This run uses the ASAP7 PDK with modified .lib files. The gates' delay, capacitance and power values were changed, so the results differ from those of the original ASAP7. The other PDK files (.lef, .gds, wire RC) are unchanged.

$ cat config.mk
export PLATFORM = asap7
export DESIGN_NAME = camera_pattern_tx
export DESIGN_NICKNAME = d
export VERILOG_FILES = /design/src/rtl/camera_pattern_tx_pkg.sv /design/src/rtl/cam_pattern_color.sv /design/src/rtl/camera_pattern_tx.sv
export SDC_FILE = /design/constraint.sdc
export NUM_CORES = 1
export LEC_CHECK = 0
export BC_NLDM_LIB_FILES = /design/modified/asap7sc7p5t_AO_RVT_FF_nldm_211120.lib /design/modified/asap7sc7p5t_INVBUF_RVT_FF_nldm_220122.lib /design/modified/asap7sc7p5t_OA_RVT_FF_nldm_211120.lib /design/modified/asap7sc7p5t_SIMPLE_RVT_FF_nldm_211120.lib /design/modified/asap7sc7p5t_SEQ_RVT_FF_nldm_220123.lib
export BUFFER_PORTS_ARGS = -buffer_cell BUFx2_ASAP7_75t_R
export CAP_MARGIN = 15
export CELL_PAD_IN_SITES_DETAIL_PLACEMENT = 1
export CELL_PAD_IN_SITES_GLOBAL_PLACEMENT = 1
export CORE_MARGIN = 1.2
export CORE_UTILIZATION = 54
export CORNER = BC
export CTS_BUF_LIST = BUFx8_ASAP7_75t_R
export DETAILED_ROUTE_END_ITERATION = 10
export PLACE_DENSITY_LB_ADDON = 0.1
export REMOVE_ABC_BUFFERS = 1
export SYNTH_ARGS = -nofsm -noshare
export SYNTH_HDL_FRONTEND = slang
export SYNTH_SLANG_ARGS = --single-unit
$ cat constraint.sdc
# times in ps, capacitances in fF
create_clock -name clk -period 643 [get_ports clk]
set_clock_uncertainty 10 [all_clocks]
set_input_delay 96.45 -clock clk [delete_from_list [all_inputs] [get_ports clk]]
set_output_delay 96.45 -clock clk [all_outputs]
set_load 0.5 [all_outputs]
$ cat src/rtl/camera_pattern_tx_pkg.sv
// Shared definitions for the synthetic camera source: RGB565 colours, pattern
// encodings, default QCIF timing (also used by the capture block) and FSM states.
package camera_pattern_tx_pkg;

  localparam logic [15:0] RGB_RED     = 16'hF800;
  localparam logic [15:0] RGB_BLUE    = 16'h001F;
  localparam logic [15:0] RGB_WHITE   = 16'hFFFF;
  localparam logic [15:0] RGB_YELLOW  = 16'hFFE0;
  localparam logic [15:0] RGB_CYAN    = 16'h07FF;
  localparam logic [15:0] RGB_GREEN   = 16'h07E0;
  localparam logic [15:0] RGB_MAGENTA = 16'hF81F;
  localparam logic [15:0] RGB_BLACK   = 16'h0000;

  localparam int QCIF_WIDTH        = 176;
  localparam int QCIF_HEIGHT       = 144;
  localparam int DEF_H_BLANK       = 16;
  localparam int DEF_VSYNC_LINES   = 3;
  localparam int DEF_V_BACK_LINES  = 2;
  localparam int DEF_V_FRONT_LINES = 2;

  typedef enum logic [1:0] {
    PAT_RED   = 2'd0,
    PAT_BLUE  = 2'd1,
    PAT_BARS  = 2'd2,
    PAT_CHECK = 2'd3
  } pattern_e;

  typedef enum logic [2:0] {
    ST_IDLE, ST_VSYNC, ST_VBACK, ST_ACTIVE, ST_VFRONT
  } state_e;

  function automatic int max2(int a, int b);
    return (a > b) ? a : b;
  endfunction

  // Bars run white, yellow, cyan, green, magenta, red, blue, black.
  function automatic logic [15:0] bar_color(logic [2:0] idx);
    case (idx)
      3'd0:    return RGB_WHITE;
      3'd1:    return RGB_YELLOW;
      3'd2:    return RGB_CYAN;
      3'd3:    return RGB_GREEN;
      3'd4:    return RGB_MAGENTA;
      3'd5:    return RGB_RED;
      3'd6:    return RGB_BLUE;
      default: return RGB_BLACK;
    endcase
  endfunction

endpackage

$ cat src/rtl/cam_pattern_color.sv
// Combinational RGB565 pixel generator for the selected test pattern.
module cam_pattern_color
  import camera_pattern_tx_pkg::*;
#(
  parameter int X_W = 8,
  parameter int Y_W = 8
) (
  input  pattern_e         pattern,
  input  logic [X_W-1:0]   x,
  input  logic [Y_W-1:0]   y,
  input  logic [2:0]       bar_idx,
  output logic [15:0]      rgb
);

  logic [X_W-1:0] x_tile;
  logic [Y_W-1:0] y_tile;

  // 16x16 tiles: parity of the tile coordinates picks the colour.
  assign x_tile = x >> 4;
  assign y_tile = y >> 4;

  always_comb begin
    rgb = RGB_RED;
    case (pattern)
      PAT_RED:   rgb = RGB_RED;
      PAT_BLUE:  rgb = RGB_BLUE;
      PAT_BARS:  rgb = bar_color(bar_idx);
      PAT_CHECK: rgb = (x_tile[0] ^ y_tile[0]) ? RGB_BLUE : RGB_RED;
      default:   rgb = RGB_RED;
    endcase
  end

endmodule

$ cat src/rtl/camera_pattern_tx.sv
// OV7670-style camera source: PCLK = clk/2, VSYNC/HREF/DATA change on PCLK falls,
// two RGB565 bytes per pixel, frames repeat while en is high.
module camera_pattern_tx
  import camera_pattern_tx_pkg::*;
#(
  parameter int WIDTH         = QCIF_WIDTH,
  parameter int HEIGHT        = QCIF_HEIGHT,
  parameter int H_BLANK       = DEF_H_BLANK,
  parameter int VSYNC_LINES   = DEF_VSYNC_LINES,
  parameter int V_BACK_LINES  = DEF_V_BACK_LINES,
  parameter int V_FRONT_LINES = DEF_V_FRONT_LINES
) (
  input  logic       clk,
  input  logic       rst_n,
  input  logic       en,
  input  logic [1:0] pattern,
  output logic       pclk,
  output logic       vsync,
  output logic       href,
  output logic [7:0] data,
  output logic       frame_done
);

  localparam int LINE      = 2 * WIDTH + H_BLANK;
  localparam int BYTE_W    = $clog2(LINE);
  localparam int MAX_LINES = max2(max2(HEIGHT, VSYNC_LINES), max2(V_BACK_LINES, V_FRONT_LINES));
  localparam int LINE_W    = (MAX_LINES > 1) ? $clog2(MAX_LINES) : 1;
  localparam int X_W       = $clog2(WIDTH);
  localparam int Y_W       = (HEIGHT > 1) ? $clog2(HEIGHT) : 1;
  localparam int BAR_PIX   = WIDTH / 8;
  localparam int BAR_W     = (BAR_PIX > 1) ? $clog2(BAR_PIX) : 1;

  state_e              state, state_n;
  pattern_e            pat_q, pat_n;
  logic [BYTE_W-1:0]   byte_cnt, byte_n;
  logic [LINE_W-1:0]   line_cnt, line_n;
  logic [BAR_W-1:0]    bar_pix, bar_pix_n;
  logic [2:0]          bar_idx, bar_idx_n;
  logic                done_n, vsync_n, href_n;
  logic [7:0]          data_n;
  logic [15:0]         rgb;

  function automatic logic [LINE_W-1:0] phase_last(state_e s);
    case (s)
      ST_VSYNC:  return LINE_W'(VSYNC_LINES - 1);
      ST_VBACK:  return LINE_W'(V_BACK_LINES - 1);
      ST_ACTIVE: return LINE_W'(HEIGHT - 1);
      ST_VFRONT: return LINE_W'(V_FRONT_LINES - 1);
      default:   return '0;
    endcase
  endfunction

  // Next position in the frame; outputs are derived from the next position so
  // they appear on the very fall tick that enters it.
  always_comb begin
    state_n   = state;
    pat_n     = pat_q;
    byte_n    = byte_cnt;
    line_n    = line_cnt;
    bar_pix_n = bar_pix;
    bar_idx_n = bar_idx;
    done_n    = 1'b0;
    if (state == ST_IDLE) begin
      byte_n = '0;
      line_n = '0;
      if (en) begin
        state_n = ST_VSYNC;
        pat_n   = pattern_e'(pattern);
      end
    end else if (byte_cnt == BYTE_W'(LINE - 1)) begin
      byte_n = '0;
      if (line_cnt == phase_last(state)) begin
        line_n = '0;
        case (state)
          ST_VSYNC:  state_n = ST_VBACK;
          ST_VBACK:  state_n = ST_ACTIVE;
          ST_ACTIVE: state_n = ST_VFRONT;
          default: begin
            done_n  = 1'b1;
            state_n = en ? ST_VSYNC : ST_IDLE;
            if (en) pat_n = pattern_e'(pattern);
          end
        endcase
      end else begin
        line_n = line_cnt + 1'b1;
      end
    end else begin
      byte_n = byte_cnt + 1'b1;
    end

    // Bar index advances by counting pixels within the current bar.
    if (byte_n == '0) begin
      bar_pix_n = '0;
      bar_idx_n = '0;
    end else if (!byte_n[0]) begin
      if (bar_pix == BAR_W'(BAR_PIX - 1)) begin
        bar_pix_n = '0;
        bar_idx_n = bar_idx + 3'd1;
      end else begin
        bar_pix_n = bar_pix + 1'b1;
      end
    end

    vsync_n = (state_n == ST_VSYNC);
    href_n  = (state_n == ST_ACTIVE) && (byte_n < BYTE_W'(2 * WIDTH));
    data_n  = 8'h00;
    if (href_n) data_n = byte_n[0] ? rgb[7:0] : rgb[15:8];
  end

  cam_pattern_color #(
    .X_W(X_W),
    .Y_W(Y_W)
  ) u_color (
    .pattern (pat_n),
    .x       (X_W'(byte_n >> 1)),
    .y       (Y_W'(line_n)),
    .bar_idx (bar_idx_n),
    .rgb     (rgb)
  );

  always_ff @(posedge clk or negedge rst_n) begin
    if (!rst_n) begin
      state      <= ST_IDLE;
      pat_q      <= PAT_RED;
      byte_cnt   <= '0;
      line_cnt   <= '0;
      bar_pix    <= '0;
      bar_idx    <= '0;
      pclk       <= 1'b0;
      vsync      <= 1'b0;
      href       <= 1'b0;
      data       <= 8'h00;
      frame_done <= 1'b0;
    end else begin
      pclk       <= ~pclk;
      frame_done <= 1'b0;
      if (pclk) begin
        state      <= state_n;
        pat_q      <= pat_n;
        byte_cnt   <= byte_n;
        line_cnt   <= line_n;
        bar_pix    <= bar_pix_n;
        bar_idx    <= bar_idx_n;
        vsync      <= vsync_n;
        href       <= href_n;
        data       <= data_n;
        frame_done <= done_n;
      end
    end
  end

endmodule

$ cat asap7_excerpts/config.mk
# Excerpt of asap7/config.mk
# A value set with ?= is a default, which the design's own settings replace.
export DONT_USE_CELLS          = *x1p*_ASAP7* *xp*_ASAP7*
export DONT_USE_CELLS          += SDF* ICG*
export MIN_ROUTING_LAYER       ?= M2
export MIN_CLK_ROUTING_LAYER   ?= M4
export MAX_ROUTING_LAYER       ?= M7
$ cat asap7_excerpts/tech.lef
# Excerpt of asap7/lef/asap7_tech_1x_201209.lef
LAYER M2
  TYPE ROUTING ;
  DIRECTION HORIZONTAL ;
  WIDTH 0.018 ;
  PITCH 0.045 0.036 ;
END M2
LAYER M3
  TYPE ROUTING ;
  DIRECTION VERTICAL ;
  PITCH 0.036 ;
  WIDTH 0.018 ;
END M3
LAYER M4
  TYPE ROUTING ;
  DIRECTION HORIZONTAL ;
  PITCH 0.048 ;
  WIDTH 0.024 ;
END M4
LAYER M5
  TYPE ROUTING ;
  DIRECTION VERTICAL ;
  PITCH 0.048 ;
  WIDTH 0.024 ;
END M5
LAYER M6
  TYPE ROUTING ;
  DIRECTION HORIZONTAL ;
  PITCH 0.064 ;
  WIDTH 0.032 ;
END M6
LAYER M7
  TYPE ROUTING ;
  DIRECTION VERTICAL ;
  PITCH 0.064 ;
  WIDTH 0.032 ;
  TYPE ROUTING ;
  DIRECTION VERTICAL ;
END M7
# Excerpt of asap7/lef/asap7sc7p5t_28_R_1x_220121a.lef
SITE asap7sc7p5t
  CLASS CORE ;
  SIZE 0.054 BY 0.270 ;
END asap7sc7p5t
$ cat asap7_excerpts/setRC.tcl
# Excerpt of asap7/setRC.tcl
# Resistance in kohm and capacitance in fF, per um of wire. Final timing uses extracted values instead.
set_layer_rc -layer M2 -resistance 4.62311E-02 -capacitance 1.84542E-01
set_layer_rc -layer M3 -resistance 3.63251E-02 -capacitance 1.53955E-01
set_layer_rc -layer M4 -resistance 2.03083E-02 -capacitance 1.89434E-01
set_layer_rc -layer M5 -resistance 1.93005E-02 -capacitance 1.71593E-01
set_layer_rc -layer M6 -resistance 1.18619E-02 -capacitance 1.76146E-01
set_layer_rc -layer M7 -resistance 1.25311E-02 -capacitance 1.47030E-01
set_wire_rc -signal -resistance 3.23151E-02 -capacitance 1.73323E-01
set_wire_rc -clock -resistance 5.13971E-02 -capacitance 1.44549E-01
$ cat asap7_excerpts/modified/cells.lib
/* modified .lib (not the original values) */
/* Excerpt of the modified library that the flow read. Cells: for some kinds of gate, the type with
   the most total area after synthesis (run 1). It also covers part of the worst setup path after
   layout (run 1). Some of that path's arcs have their delay table, with only the index points near
   the path's slews and loads. The other tables are samples, cut to their first index points. Units
   and nominal conditions, the same in each file, are given once. Everything else is left out. */
/* /design/modified/asap7sc7p5t_AO_RVT_FF_nldm_211120.lib (modified) */
library (asap7sc7p5t_AO_RVT_FF_nldm_211120) {
  delay_model : table_lookup;
  capacitive_load_unit (1,ff);
  leakage_power_unit : "1pW";
  time_unit : "1ps";
  voltage_unit : "1V";
  nom_voltage : 0.77;
  lu_table_template (delay_template_7x7_x1) {
    variable_1 : input_net_transition;
    variable_2 : total_output_net_capacitance;
  }
  power_lut_template (power_template_7x7_x1) {
    variable_1 : input_transition_time;
    variable_2 : total_output_net_capacitance;
  }
  cell (AO21x1_ASAP7_75t_R) {
    area : 0.08748;
    leakage_power () {
      value : 182.074;
    }
    pin (Y) {
      direction : output;
      function : "(A1 * A2) + (B)";
      max_capacitance : 46.08;
      timing () {
        related_pin : "A1";
        timing_sense : positive_unate;
        timing_type : combinational;
        cell_rise (delay_template_7x7_x1) {
          index_1 ("5, 10");
          index_2 ("0.72, 1.44");
          values ( \
            "10.8288, 12.8265", \
            "11.5999, 13.6008" \
          );
        }
      }
      internal_power () {
        related_pin : "B";
        when : "(!A1 * !A2)";
        rise_power (power_template_7x7_x1) {
          index_1 ("5, 10, 20");
          index_2 ("0.72, 1.44");
          values ( \
            "0.193073, 0.202156", \
            "0.183802, 0.191276", \
            "0.178374, 0.185149" \
          );
        }
      }
    }
    pin (A1) {
      direction : input;
      capacitance : 0.496006;
    }
    pin (A2) {
      direction : input;
      capacitance : 0.507338;
    }
    pin (B) {
      direction : input;
      capacitance : 0.50757;
    }
  }
}
/* /design/modified/asap7sc7p5t_INVBUF_RVT_FF_nldm_220122.lib (modified) */
library (asap7sc7p5t_INVBUF_RVT_FF_nldm_211120) {
  lu_table_template (delay_template_7x7_x1) {
    variable_1 : input_net_transition;
    variable_2 : total_output_net_capacitance;
  }
  cell (BUFx2_ASAP7_75t_R) {
    area : 0.0729;
    leakage_power () {
      value : 187.874;
    }
    pin (Y) {
      direction : output;
      function : "A";
      max_capacitance : 92.16;
      timing () {
        related_pin : "A";
        timing_sense : positive_unate;
        timing_type : combinational;
        cell_fall (delay_template_7x7_x1) {
          index_1 ("40, 80");
          index_2 ("1.44, 2.88");
          values ( \
            "20.3927, 22.4843", \
            "26.2853, 28.5404" \
          );
        }
      }
    }
    pin (A) {
      direction : input;
      capacitance : 0.605894;
    }
  }
  cell (INVx1_ASAP7_75t_R) {
    area : 0.04374;
    leakage_power () {
      value : 54.7952;
    }
    pin (Y) {
      direction : output;
      function : "!A";
      max_capacitance : 46.08;
      timing () {
        related_pin : "A";
        timing_sense : negative_unate;
        timing_type : combinational;
        cell_fall (delay_template_7x7_x1) {
          index_1 ("40, 80, 160");
          index_2 ("11.52, 23.04");
          values ( \
            "26.1804, 43.182", \
            "33.9424, 51.2747", \
            "44.4406, 66.9766" \
          );
        }
      }
    }
    pin (A) {
      direction : input;
      capacitance : 0.676879;
    }
  }
}
/* /design/modified/asap7sc7p5t_OA_RVT_FF_nldm_211120.lib (modified) */
library (asap7sc7p5t_OA_RVT_FF_nldm_211120) {
  lu_table_template (delay_template_7x7_x1) {
    variable_1 : input_net_transition;
    variable_2 : total_output_net_capacitance;
  }
  power_lut_template (power_template_7x7_x1) {
    variable_1 : input_transition_time;
    variable_2 : total_output_net_capacitance;
  }
  cell (OAI21x1_ASAP7_75t_R) {
    area : 0.11664;
    leakage_power () {
      value : 187.728;
    }
    pin (Y) {
      direction : output;
      function : "(!A1 * !A2) + (!B)";
      max_capacitance : 46.08;
      timing () {
        related_pin : "A1";
        timing_sense : negative_unate;
        timing_type : combinational;
        cell_rise (delay_template_7x7_x1) {
          index_1 ("5, 10");
          index_2 ("0.72, 1.44, 2.88");
          values ( \
            "5.18439, 6.48723, 9.00796", \
            "6.20807, 7.49047, 10.0189" \
          );
        }
      }
      internal_power () {
        related_pin : "B";
        when : "(!A1 * A2)";
        rise_power (power_template_7x7_x1) {
          index_1 ("5, 10, 20");
          index_2 ("0.72, 1.44");
          values ( \
            "0.65008, 0.66265", \
            "0.63502, 0.642605", \
            "0.6352, 0.640957" \
          );
        }
      }
    }
    pin (A1) {
      direction : input;
      capacitance : 1.1029;
    }
    pin (A2) {
      direction : input;
      capacitance : 0.960239;
    }
    pin (B) {
      direction : input;
      capacitance : 1.22721;
    }
  }
}
/* /design/modified/asap7sc7p5t_SIMPLE_RVT_FF_nldm_211120.lib (modified) */
library (asap7sc7p5t_SIMPLE_RVT_FF_nldm_250407) {
  lu_table_template (delay_template_7x7) {
    variable_1 : input_net_transition;
    variable_2 : total_output_net_capacitance;
  }
  cell (AND3x1_ASAP7_75t_R) {
    area : 0.08748;
    cell_leakage_power : 90.92;
    leakage_power () {
      value : 90.92;
    }
    pin (Y) {
      direction : output;
      function : "(A * B * C)";
      max_capacitance : 46.08;
      timing () {
        related_pin : "A";
        timing_sense : positive_unate;
        timing_type : combinational;
        cell_rise (delay_template_7x7) {
          index_1 ("5, 10, 20");
          index_2 ("0.72, 1.44");
          values ( \
            "11.7051, 13.6075", \
            "12.6383, 14.5301", \
            "14.488, 16.3897" \
          );
        }
      }
    }
    pin (A) {
      direction : input;
      capacitance : 0.594523;
    }
    pin (B) {
      direction : input;
      capacitance : 0.557327;
    }
    pin (C) {
      direction : input;
      capacitance : 0.587329;
    }
  }
  cell (NAND2x1_ASAP7_75t_R) {
    area : 0.08748;
    cell_leakage_power : 127.06;
    leakage_power () {
      value : 127.06;
    }
    pin (Y) {
      direction : output;
      function : "(!A) + (!B)";
      max_capacitance : 46.08;
      timing () {
        related_pin : "A";
        timing_sense : negative_unate;
        timing_type : combinational;
        cell_rise (delay_template_7x7) {
          index_1 ("5, 10");
          index_2 ("0.72, 1.44");
          values ( \
            "6.35905, 8.0009", \
            "7.70306, 9.35472" \
          );
        }
      }
    }
    pin (A) {
      direction : input;
      capacitance : 1.03582;
    }
    pin (B) {
      direction : input;
      capacitance : 1.03733;
    }
  }
  cell (NOR2x1_ASAP7_75t_R) {
    area : 0.08748;
    cell_leakage_power : 53.6713;
    leakage_power () {
      value : 53.6713;
    }
    pin (Y) {
      direction : output;
      function : "(!A * !B)";
      max_capacitance : 46.08;
      timing () {
        related_pin : "A";
        timing_sense : negative_unate;
        timing_type : combinational;
        cell_rise (delay_template_7x7) {
          index_1 ("5, 10, 20");
          index_2 ("0.72, 1.44, 2.88");
          values ( \
            "7.61952, 9.74092, 13.8901", \
            "8.98815, 11.1773, 15.3472", \
            "10.7514, 13.3614, 17.9949" \
          );
        }
      }
    }
    pin (A) {
      direction : input;
      capacitance : 0.91513;
    }
    pin (B) {
      direction : input;
      capacitance : 0.92752;
    }
  }
  cell (OR4x1_ASAP7_75t_R) {
    area : 0.10206;
    cell_leakage_power : 92.1916;
    leakage_power () {
      value : 92.1916;
    }
    pin (Y) {
      direction : output;
      function : "(A) + (B) + (C) + (D)";
      max_capacitance : 46.08;
      timing () {
        related_pin : "A";
        timing_sense : positive_unate;
        timing_type : combinational;
        cell_rise (delay_template_7x7) {
          index_1 ("5, 10, 20");
          index_2 ("0.72, 1.44");
          values ( \
            "11.5795, 13.9703", \
            "13.234, 15.6277", \
            "15.5146, 17.9561" \
          );
        }
      }
    }
    pin (A) {
      direction : input;
      capacitance : 0.643791;
    }
    pin (B) {
      direction : input;
      capacitance : 0.601372;
    }
    pin (C) {
      direction : input;
      capacitance : 0.600087;
    }
    pin (D) {
      direction : input;
      capacitance : 0.617834;
    }
  }
  cell (TIEHIx1_ASAP7_75t_R) {
    area : 0.04374;
    cell_leakage_power : 1.18484;
    leakage_power () {
      value : 1.18484;
    }
    pin (H) {
      direction : output;
      function : "1";
    }
  }
  cell (XNOR2x2_ASAP7_75t_R) {
    area : 0.16038;
    cell_leakage_power : 256.246;
    leakage_power () {
      value : 256.246;
    }
    pin (Y) {
      direction : output;
      function : "(A * B) + (!A * !B)";
      max_capacitance : 92.16;
      timing () {
        related_pin : "A";
        timing_sense : non_unate;
        timing_type : combinational;
        cell_rise (delay_template_7x7) {
          index_1 ("5, 10, 20");
          index_2 ("1.44, 2.88, 5.76");
          values ( \
            "17.625, 19.5523, 23.0125", \
            "18.6071, 20.539, 23.9957", \
            "20.326, 22.2554, 25.721" \
          );
        }
      }
    }
    pin (A) {
      direction : input;
      capacitance : 1.02813;
    }
    pin (B) {
      direction : input;
      capacitance : 0.963623;
    }
  }
}
/* /design/modified/asap7sc7p5t_SEQ_RVT_FF_nldm_220123.lib (modified) */
library (asap7sc7p5t_SEQ_RVT_FF_nldm_220123) {
  lu_table_template (delay_template_7x7) {
    variable_1 : input_net_transition;
    variable_2 : total_output_net_capacitance;
  }
  power_lut_template (passive_power_template_7x1) {
    variable_1 : input_transition_time;
  }
  cell (DFFASRHQNx1_ASAP7_75t_R) {
    area : 0.37908;
    leakage_power () {
      value : 478.584;
    }
    pin (QN) {
      direction : output;
      function : "IQN";
      max_capacitance : 46.08;
      timing () {
        related_pin : "CLK";
        timing_sense : non_unate;
        timing_type : rising_edge;
        cell_rise (delay_template_7x7) {
          index_1 ("5, 10, 20");
          index_2 ("11.52, 23.04");
          values ( \
            "55.0593, 78.4548", \
            "56.2471, 79.5925", \
            "58.3026, 81.6483" \
          );
        }
      }
    }
    pin (CLK) {
      direction : input;
      capacitance : 0.553467;
      internal_power () {
        when : "(!D * !RESETN * !SETN * !QN)";
        rise_power (passive_power_template_7x1) {
          index_1 ("5, 10, 20");
          values ( \
            "0.36795, 0.362626, 0.357469" \
          );
        }
      }
    }
    pin (D) {
      direction : input;
      capacitance : 0.685772;
    }
    pin (RESETN) {
      direction : input;
      capacitance : 0.8832;
    }
    pin (SETN) {
      direction : input;
      capacitance : 1.28091;
    }
    ff (IQN,IQNN) {
      clear : "!SETN";
      clocked_on : "CLK";
      next_state : "!D";
      preset : "!RESETN";
    }
  }
}
# results with the modified .lib
* Cells and area after synthesis (run 1), for the excerpt's cell types *
instances and area
  library cell                   count  total area (um^2)
  DFFASRHQNx1                    37     14.026
  AO21x1                         25     2.187
  OAI21x1                        17     1.983
  AND3x1                         16     1.400
  NAND2x1                        16     1.400
  INVx1                          30     1.312
  BUFx2                          13     0.948
  OR4x1                          7      0.714
  XNOR2x2                        4      0.642
  NOR2x1                         7      0.612
  TIEHIx1                        1      0.044
  types not in the excerpt (29)  104    12.203
  total                          277    37.471

* Cell delays on the worst setup path of the routed design (run 1) *
Loads are pin plus wire capacitance. Wire resistance can move a delay away from a plain table lookup.

start of the path
  kind = register to output
  clock arrival at the launching flip-flop = 33.0 ps

arc by arc
  library cell  arc        edge in and out  wire delay to the input (ps)  input transition (ps)  fanout  load capacitance (fF)  arc delay (ps)
  DFFASRHQNx1   CLK to QN  rise to rise     0.0                           11.6                   28      20.86                  71.6
  INVx1         A to Y     rise to fall     1.2                           107.4                  20      18.35                  46.4
  BUFx2         A to Y     fall to fall     6.2                           77.2                   1       0.61                   24.6

at the end point
  arrival = 183.0 ps
  required time = 536.5 ps
  setup slack = 353.6 ps

# results with the modified .lib
==> flow_metrics.env, run 1 <==
export IMPL_fill_cells=511
export IMPL_postSynthCellCount=277
export IMPL_irDropWorstVdd_mv=1.23
export IMPL_synth_comb_area_leader="compound AO/OA/AOI/OAI gates"
export IMPL_rsz0062_at_grt="false"
export IMPL_routed_via_count=2703
export IMPL_final_max_slew_violation_count=0
export IMPL_cts_resized_gates=0
export IMPL_grt_max_degree=38
export IMPL_coreArea_um2=66.9
export IMPL_synth_top_area_share=0.374
export IMPL_cts_root_buf="BUFx8"
export IMPL_layout_min_cycle_time_ps=289
export IMPL_cts_hold_buf=0
export IMPL_ys_warn_count=1
export IMPL_n_antenna_cell=0
export IMPL_hpwl_um=519
export IMPL_finalPower_uw=146
export IMPL_power_density_nw_per_um2=3530
export IMPL_io_pins=17
export IMPL_synthTopCellsByArea="DFFASRHQNx1 (37%), AO21x1 (5.8%), OAI21x1 (5.3%)"
export IMPL_numPortBuffers=16
export IMPL_tns_ps=0
export IMPL_cap_viol_max_count=0
export IMPL_fin_crit_sh=0.450
export IMPL_via_per_inst=7.21
export IMPL_worstPathArrival_ps=183
export IMPL_crit_chain="INVx1, BUFx2"
export IMPL_die_x_um=10.7
export IMPL_utilization=0.619
export IMPL_grt_pass1_vias=2537
export IMPL_power_leakage_nw=44.0
export IMPL_grtUsagem4=0.0171
export IMPL_clk_pin_slew_worst_paths_ps=12
export IMPL_cpMaxStageDelayCell="DFFASRHQNx1"
export IMPL_cts_setup_buffers=0
export IMPL_synth_top_cell_by_area="DFFASRHQNx1"
export IMPL_wire_per_inst_um=1.89
export IMPL_slowest_delay_ps=72
export IMPL_groute_usage_overall=0.0800
export IMPL_hold_slack_ps=23.5
export IMPL_grt_pass1_wl_mm=1.21
export IMPL_clock_sinks=37
export IMPL_max_freq_ghz=3.46
export IMPL_syn_avg_cell_area_um2=0.135
export IMPL_relSlewSlack=0.629
export IMPL_yosys_area_share_simple=0.251
export IMPL_clk_latency_ps=33
export IMPL_startpoint_type="flop"
export IMPL_yosysUniqueCellTypes=40
export IMPL_finalSetupViolations=0
export IMPL_layout_common_cells="DFFASRHQNx1 (37), TIEHIx1 (37), INVx1 (30), AO21x1 (25), OAI21x1 (17)"
export IMPL_detail_route_antenna_nets=0
export IMPL_yosysSeqAreaShare=0.374
export IMPL_use_m3=0.165
export IMPL_htreeDepth=2
export IMPL_hold_violations=0
export IMPL_stdcell_count=375
export IMPL_synth_area_um2=37.5
export IMPL_dp_cells=368
export IMPL_cts_buffer_depth=2
export IMPL_gp_congestion=0.560
export IMPL_layout_nets=320
export IMPL_synth_compound_area_frac=0.263
export IMPL_route_detailed_drc=0
export IMPL_use_m2=0.190
export IMPL_cts_tree="built"
export IMPL_routed_wirelength_um=709
export IMPL_ys_seq_elements=37
export IMPL_std_cell_rows=30
export IMPL_syn_to_final_growth_pct=10.5
export IMPL_cp_required_ps=537
export IMPL_hold_class="flop to flop"
export IMPL_status="finished clean"
export IMPL_worstSetupPathType="flop to primary output"
export IMPL_drive_above_1_share=0.263
export IMPL_die_area_um2=115
export IMPL_cts_made_buffers=5
export IMPL_critical_path_peak_fanout=28
export IMPL_rrSetupSlack_ps=361
export IMPL_grt_busiest_layer="M2"
export IMPL_wl_m3_um=363
export IMPL_start_util=0.560
export IMPL_endpoint_kind="primary output"
export IMPL_die_h_um=10.7
export IMPL_synth_fa_ha_area_frac=0
export IMPL_m4_length_um=51
export IMPL_synthXorXnorAreaFrac=0.0300
export IMPL_tightest_slew_ps=119
export IMPL_firstDrtPassIters=4
export IMPL_drtIter0Drc=87
export IMPL_wl_m2_um=282
export IMPL_grt_overflow_total=0
## stage by stage
step	area, um2	setup slack [ps]
after global placement	40.3	364
after floorplan	37.3	376
after CTS	41.4	354
after detailed placement	40.3	363
final	41.4	354
after global routing	41.4	345
## final timing paths
check / startpoint / end / depth (start not counted)
min in group asynchronous: rst_n / bar_pix[2] / 1
hold / removal: byte_cnt[5] / byte_cnt[5] / 1
max in group asynchronous: rst_n / line_cnt[1] / 1
hold reg to reg: byte_cnt[5] / byte_cnt[5] / 1
setup reg to reg: byte_cnt[0] / data[4] / 7
setup / recovery: pclk / pclk / 2
## cell usage after synthesis (all sizes together)
master and instances:
AO211 1, NOR2 7, XNOR2 4, NAND3 3, OA211 6, AO222 1, AO221 6, OR3 11
INV 30, AO22 4, OR4 9, AOI221 2, AND3 17, AO31 1, AOI22 1, OR5 6
XOR2 3, AND2 14, AOI211 3, OA21 10, OA31 1, BUF 21, AND4 7, NAND2 16
TIEHI 1, OAI21 17, DFFASRHQN 37, AOI21 2, AO21 25, AO32 3, OR2 8
## layer usage
layer  part of all wire  up-vias
M1                    -     1022
M2                 0.40     1536
M3                 0.51      130
M4                0.072       15
M5                0.016        0
M6                    0        0
M7                    0        -
## final cells by class
| class | instances | area, um2 | area share |
|---|---|---|---|
| clock buffer | 6 | 1.05 | 0.0254 |
| clock inverter | 1 | 0.0875 | 0.00211 |
| inverter | 30 | 1.31 | 0.0317 |
| multi-input combinational | 188 | 20.4 | 0.492 |
| sequential | 37 | 14.0 | 0.339 |
| tap | 60 | 1.75 | 0.0423 |
| tie | 37 | 1.62 | 0.0391 |
| timing repair buffer | 16 | 1.17 | 0.0282 |
## critical path: cells and delay by family (launching register included)
kind     cells  cell delay (ps)
flops        1               72
buf+inv      2               71
## flip-flops by register name (all words and copies together) (netlist names)
signal / cells
vsync: 1
pclk: 1
bar_idx: 3
pat_q: 2
frame_done: 1
href: 1
byte_cnt: 9
line_cnt: 8
data: 3
state: 3
bar_pix: 5
## power by group
group	internal (mW)	total (mW)	switching, mW
clock network	0.0505	0.0828	0.0323
logic	0.000977	0.00575	0.00474
registers	0.0575	0.0575	0
## cells by family after synthesis
family	after synthesis
buf+inv	51
flops	37
simple gates	98
xor+xnor	7
compound gates	83
other cells	1
Power figures use the tool's default switching activity.
==> run 2: changes to the inputs <==
CORE_UTILIZATION = 46   (was 54)
clock period = 235 ps   (was 643 ps; I/O delays follow)
# results with the modified .lib
==> flow_metrics.env, run 2 (same netlist as run 1, synthesis figures left out) <==
export IMPL_cts_hold_buf=0
export IMPL_cp_required_ps=246
export IMPL_syn_to_final_growth_pct=19.8
export IMPL_stdcell_count=417
export IMPL_layout_nets=357
export IMPL_regMostFlops="byte_cnt"
export IMPL_groute_usage_overall=0.0721
export IMPL_power_leakage_nw=56.2
export IMPL_hold_slack_ps=16.7
export IMPL_gp_congestion=0.570
export IMPL_hold_class="input port to async pin"
export IMPL_placement_cell_area_um2=43.2
export IMPL_tightest_slew_ps=119
export IMPL_hold_violations=0
export IMPL_relSlewSlack=0.629
export IMPL_numPortBuffers=16
export IMPL_rsz0062_at_grt="true"
export IMPL_finalSetupViolations=3
export IMPL_post_place_ws_ps=-4.65
export IMPL_wl_m2_um=312
export IMPL_route_detailed_drc=0
export IMPL_startpoint_type="flop"
export IMPL_m4_length_um=41
export IMPL_clock_sinks=37
export IMPL_crit_end="data[4]"
export IMPL_clk_latency_ps=33
export IMPL_cts_made_buffers=5
export IMPL_io_pins=17
export IMPL_n_antenna_cell=0
export IMPL_power_density_nw_per_um2=8960
export IMPL_multi_input_area_um2=20.4
export IMPL_top_layer_used="M5"
export IMPL_worstSetupPathType="flop to flop"
export IMPL_fill_cells=593
export IMPL_final_max_slew_violation_count=0
export IMPL_die_area_um2=131
export IMPL_wl_m3_um=395
export IMPL_layout_min_cycle_time_ps=237
export IMPL_reg2reg_to="data[4]"
export IMPL_r2r_start="byte_cnt[6]"
export IMPL_detail_route_antenna_nets=0
export IMPL_final_area_um2=44.9
export IMPL_cts_root_buf="BUFx8"
export IMPL_dp_cells=404
export IMPL_firstDrtPassIters=4
export IMPL_rrSetupSlack_ps=-2
export IMPL_std_cell_rows=32
export IMPL_die_h_um=11.4
export IMPL_routed_wirelength_um=762
export IMPL_hpwl_um=575
export IMPL_worstPathArrival_ps=248
export IMPL_seq_area_um2=14.0
export IMPL_wire_per_inst_um=1.83
export IMPL_fin_ws_ps=-2.12
export IMPL_grt_max_degree=38
export IMPL_endpoint_kind="flop"
export IMPL_drive_above_1_share=0.340
export IMPL_cts_tree="built"
export IMPL_htreeDepth=2
export IMPL_start_util=0.484
export IMPL_violations="negative setup slack"
export IMPL_largest_reg_flops=9
export IMPL_grt_overflow_total=0
export IMPL_reg_largest_list="byte_cnt (9), line_cnt (8), bar_pix (5)"
export IMPL_coreArea_um2=77.4
export IMPL_via_per_inst=6.70
export IMPL_critical_path_peak_fanout=7
export IMPL_utilization=0.580
export IMPL_die_x_um=11.4
export IMPL_r2r_worst_path_cells=8
export IMPL_startpoint="byte_cnt[6]"
export IMPL_fin_crit_sh=1.01
export IMPL_cap_viol_max_count=0
export IMPL_cts_buffer_depth=2
export IMPL_drtIter0Drc=77
export IMPL_clk_pin_slew_worst_paths_ps=12
export IMPL_routed_via_count=2792
export IMPL_grt_pass1_wl_mm=1.27
export IMPL_irDropWorstVdd_mv=3.73
export IMPL_max_freq_ghz=4.22
export IMPL_grt_pass1_vias=2668
export IMPL_layout_common_cells="DFFASRHQNx1 (37), TIEHIx1 (37), BUFx3 (36), INVx1 (31), AO21x1 (25)"
export IMPL_status="finished with violations"
run 2: cell types whose count changed in the layout (fill, tap and decap cells not counted):
cell | before | now
BUFx3 | 0 | 36
BUFx6f | 0 | 1
INVx4 | 1 | 0
AND2x4 | 0 | 1
AND2x2 | 14 | 13
INVx1 | 30 | 31
INVx3 | 0 | 1
run 2: timing repair:
action | 4_1_cts | 5_1_grt
resized for setup | 0 | 1
endpoints found under the setup margin | 3 | 5
setup buffers | 2 | 3
gates cloned | 0 | 0
hold endpoints to repair | 0 | 0
pin swaps | 8 | 7
run 2: per-stage QoR:
| stage | setup TNS [ps] | power [mW] |
|---|---|---|
| 5_1_grt | -19.8 | 0.414 |
| 2_1_floorplan | -191 | 0.169 |
| 4_1_cts | -10.5 | 0.406 |
| 3_5_place_dp | -12.2 | 0.176 |
| 3_3_place_gp | -8.11 | 0.176 |
| 6_report | -4.43 | 0.402 |
run 2: worst max-delay path: stages (launching register included):
cell and delay [ps]:
DFFASRHQNx1 32, OR2x4 29, OR5x1 38, BUFx3 16
OR5x1 32, OA211x2 22, AO32x1 19, AOI211x1 10
AO221x1 15
run 2: layout make-up:
cell class / count / share of cell area
inverters: 30 / 0.0292
repair buffers: 53 / 0.0994
flip-flops and latches: 37 / 0.312
multi-input cells: 188 / 0.455
well taps: 64 / 0.0416
clock inverters: 2 / 0.00260
tie cells: 37 / 0.0361
clock buffers: 6 / 0.0234
run 2: metal layers:
metal,global-route usage,up-vias
M1,-,1097
M2,0.171,1578
M3,0.149,106
M4,0.0146,11
M5,0.0139,0
M6,0,0
M7,0,-
run 2: worst min-delay path by stage:
stage / start / endpoint / slack, ps / cells past startpoint
after floorplan: rst_n / bar_idx[0] / 12 / 0
after global placement: vsync / vsync / 25 / 2
after detailed placement: vsync / vsync / 25 / 2
after CTS: rst_n / line_cnt[0] / 21 / 1
after global routing: rst_n / line_cnt[0] / 20 / 1
final: rst_n / line_cnt[1] / 17 / 1
run 2: power breakdown:
part           leakage [nW]  internal [mW]  switching, mW  total (mW)
clock network          2.08          0.139         0.0906       0.230
registers              9.80          0.157              0       0.157
logic                  44.3        0.00267         0.0127      0.0155
total                  56.2          0.299          0.103       0.402
==> run 3: changes to the inputs <==
CORE_UTILIZATION = 45   (was 46)
CTS_BUF_LIST = BUFx4_ASAP7_75t_R   (was BUFx8_ASAP7_75t_R)
SYNTH_HIERARCHICAL = 1   (was default)
SYNTH_MINIMUM_KEEP_SIZE = 0   (was default)
# results with the modified .lib
==> flow_metrics.env, run 3 <==
export IMPL_htreeDepth=2
export IMPL_seq_area_um2=15.9
export IMPL_status="finished with violations"
export IMPL_cts_tree="built"
export IMPL_max_freq_ghz=3.48
export IMPL_largest_reg_flops=9
export IMPL_groute_usage_overall=0.0722
export IMPL_routed_wirelength_um=830
export IMPL_clock_sinks=42
export IMPL_clk_pin_slew_worst_paths_ps=20
export IMPL_numPortBuffers=16
export IMPL_placement_cell_area_um2=47.9
export IMPL_start_util=0.474
export IMPL_critical_path_peak_fanout=5
export IMPL_fin_ws_ps=-52.1
export IMPL_synth_area_um2=41.4
export IMPL_via_per_inst=6.37
export IMPL_hold_class="input port to flop"
export IMPL_relSlewSlack=0.572
export IMPL_routed_via_count=3064
export IMPL_startpoint="byte_cnt[0]"
export IMPL_endpoint_kind="flop"
export IMPL_use_m2=0.159
export IMPL_layout_common_cells="BUFx3 (51), DFFASRHQNx1 (42), TIEHIx1 (42), AO21x1 (40), INVx1 (39)"
export IMPL_io_pins=17
export IMPL_grt_busiest_layer="M2"
export IMPL_cts_made_buffers=5
export IMPL_layout_min_cycle_time_ps=287
export IMPL_wire_per_inst_um=1.73
export IMPL_layout_nets=417
export IMPL_die_area_um2=144
export IMPL_crit_buf_inv=2
export IMPL_cts_buffer_depth=2
export IMPL_use_m3=0.156
export IMPL_regMostFlops="byte_cnt"
export IMPL_grt_overflow_total=0
export IMPL_rsz0062_at_grt="true"
export IMPL_r2r_start="byte_cnt[0]"
export IMPL_irDropWorstVdd_mv=5.83
export IMPL_fin_crit_sh=1.22
export IMPL_n_antenna_cell=0
export IMPL_finalPower_uw=879
export IMPL_drtIter0Drc=85
export IMPL_grt_pass1_wl_mm=1.41
export IMPL_grt_pass1_vias=3031
export IMPL_ys_warn_count=33
export IMPL_detail_route_antenna_nets=0
export IMPL_cpMaxStageDelayCell="OR4x2"
export IMPL_holdCritStartpoint="pattern[1]"
export IMPL_crit_chain="OR4x2, OR5x1, BUFx3, AO21x1, OA21x2, OR2x2, AOI21x1, INVx1, OR3x1, AND2x2, AND2x2, AO21x1, AO32x1"
export IMPL_grtUsagem4=0.0154
export IMPL_grt_max_degree=43
export IMPL_cts_root_buf="BUFx4"
export IMPL_hold_violations=0
export IMPL_final_max_slew_violation_count=0
export IMPL_postSynthCellCount=328
export IMPL_clk_latency_ps=39
export IMPL_worstSetupPathType="flop to flop"
export IMPL_die_h_um=12.0
export IMPL_utilization=0.576
export IMPL_firstDrtPassIters=3
export IMPL_hpwl_um=612
export IMPL_layout_commonest_cell="BUFx3"
export IMPL_coreArea_um2=87.2
export IMPL_route_detailed_drc=0
export IMPL_gp_congestion=0.542
export IMPL_std_cell_rows=34
export IMPL_startpoint_type="flop"
export IMPL_violations="negative setup slack"
export IMPL_tightest_slew_ps=137
export IMPL_die_x_um=12.0
export IMPL_slowest_delay_ps=38
export IMPL_power_leakage_nw=61.4
export IMPL_cp_top_family="simple AND/OR/NAND/NOR gates"
export IMPL_reg_largest_list="byte_cnt (9), data (8), line_cnt (8)"
export IMPL_syn_to_final_growth_pct=21.5
export IMPL_worstPathArrival_ps=314
export IMPL_power_density_nw_per_um2=17500
export IMPL_finalSetupViolations=14
export IMPL_cp_required_ps=262
export IMPL_cap_viol_max_count=0
export IMPL_drive_above_1_share=0.361
export IMPL_syn_avg_cell_area_um2=0.126
export IMPL_final_area_um2=50.3
export IMPL_fill_cells=658
export IMPL_multi_input_area_um2=21.6
[run 3: cell types whose count changed in the layout (fill, tap and decap cells not counted), sizes merged, moves of 6 or more]
cell	before	now
BUF	59	78
AO21	25	42
INV	32	43
AND2	14	23
AO32	3	11
NOR2	7	15
AO221	6	0
OAI21	17	11
[run 3: report_power, final]
part	total [mW]	internal, mW	switching, mW
Clock	0.180	0.0729	0.107
Sequential	0.272	0.251	0.0214
Combinational	0.428	0.271	0.157
[run 3: worst paths after layout]
path	cells past startpoint	slack, ps	endpoint
max reg2reg	13	-52	data[2]
min reg2reg	1	20	pat_q[1]
max	13	-52	data[2]
max in group asynchronous	1	173	byte_cnt[2]
min	3	0.6	pat_q[1]
min in group asynchronous	1	14	state[2]
[run 3: final cells by class]
type / count / area share
multi-input combinational: 208 / 0.429
sequential: 42 / 0.317
timing repair buffer: 73 / 0.128
tap: 68 / 0.0394
tie: 42 / 0.0365
inverter: 40 / 0.0351
clock buffer: 5 / 0.0102
clock inverter: 3 / 0.00493
[run 3: stage by stage]
step | setup slack (ps) | hold WS [ps] | setup TNS, ps | instances
floorplan | -98.8 | 12.4 | -1085 | 332
global placement | -60.5 | 19.8 | -535 | 464
detailed placement | -63.9 | 20.1 | -579 | 464
CTS | -54.6 | 0.0870 | -551 | 480
global route | -60.8 | 0.955 | -538 | 481
finish | -52.1 | 0.573 | -446 | 481
[run 3: what timing repair did]
| action | in CTS | in global routing |
|---|---|---|
| pin swaps | 23 | 19 |
| hold buffers | 0 | 1 |
| setup endpoints to repair | 24 | 28 |
| hold endpoints to repair | 0 | 1 |
| gates resized for setup | 15 | 4 |
| gates cloned | 0 | 0 |
| setup buffers | 8 | 4 |
[run 3: layer usage]
metal | share of wire | wire length, um | up-vias
M3 | 0.52 | 435 | 100
M2 | 0.40 | 336 | 1729
M6 | 0 | 0 | 0
M4 | 0.052 | 43 | 18
M5 | 0.018 | 15 | 0
M1 | - | - | 1217
M7 | 0 | 0 | -
[run 3: worst reg2reg max path: cells and delay by family, from the launching register on]
kind,cells,stage delay (ps)
and+or+nand+nor,6,146
buffers and inverters,2,24
DFF,1,34
AOI/OAI and AO/OA,5,72
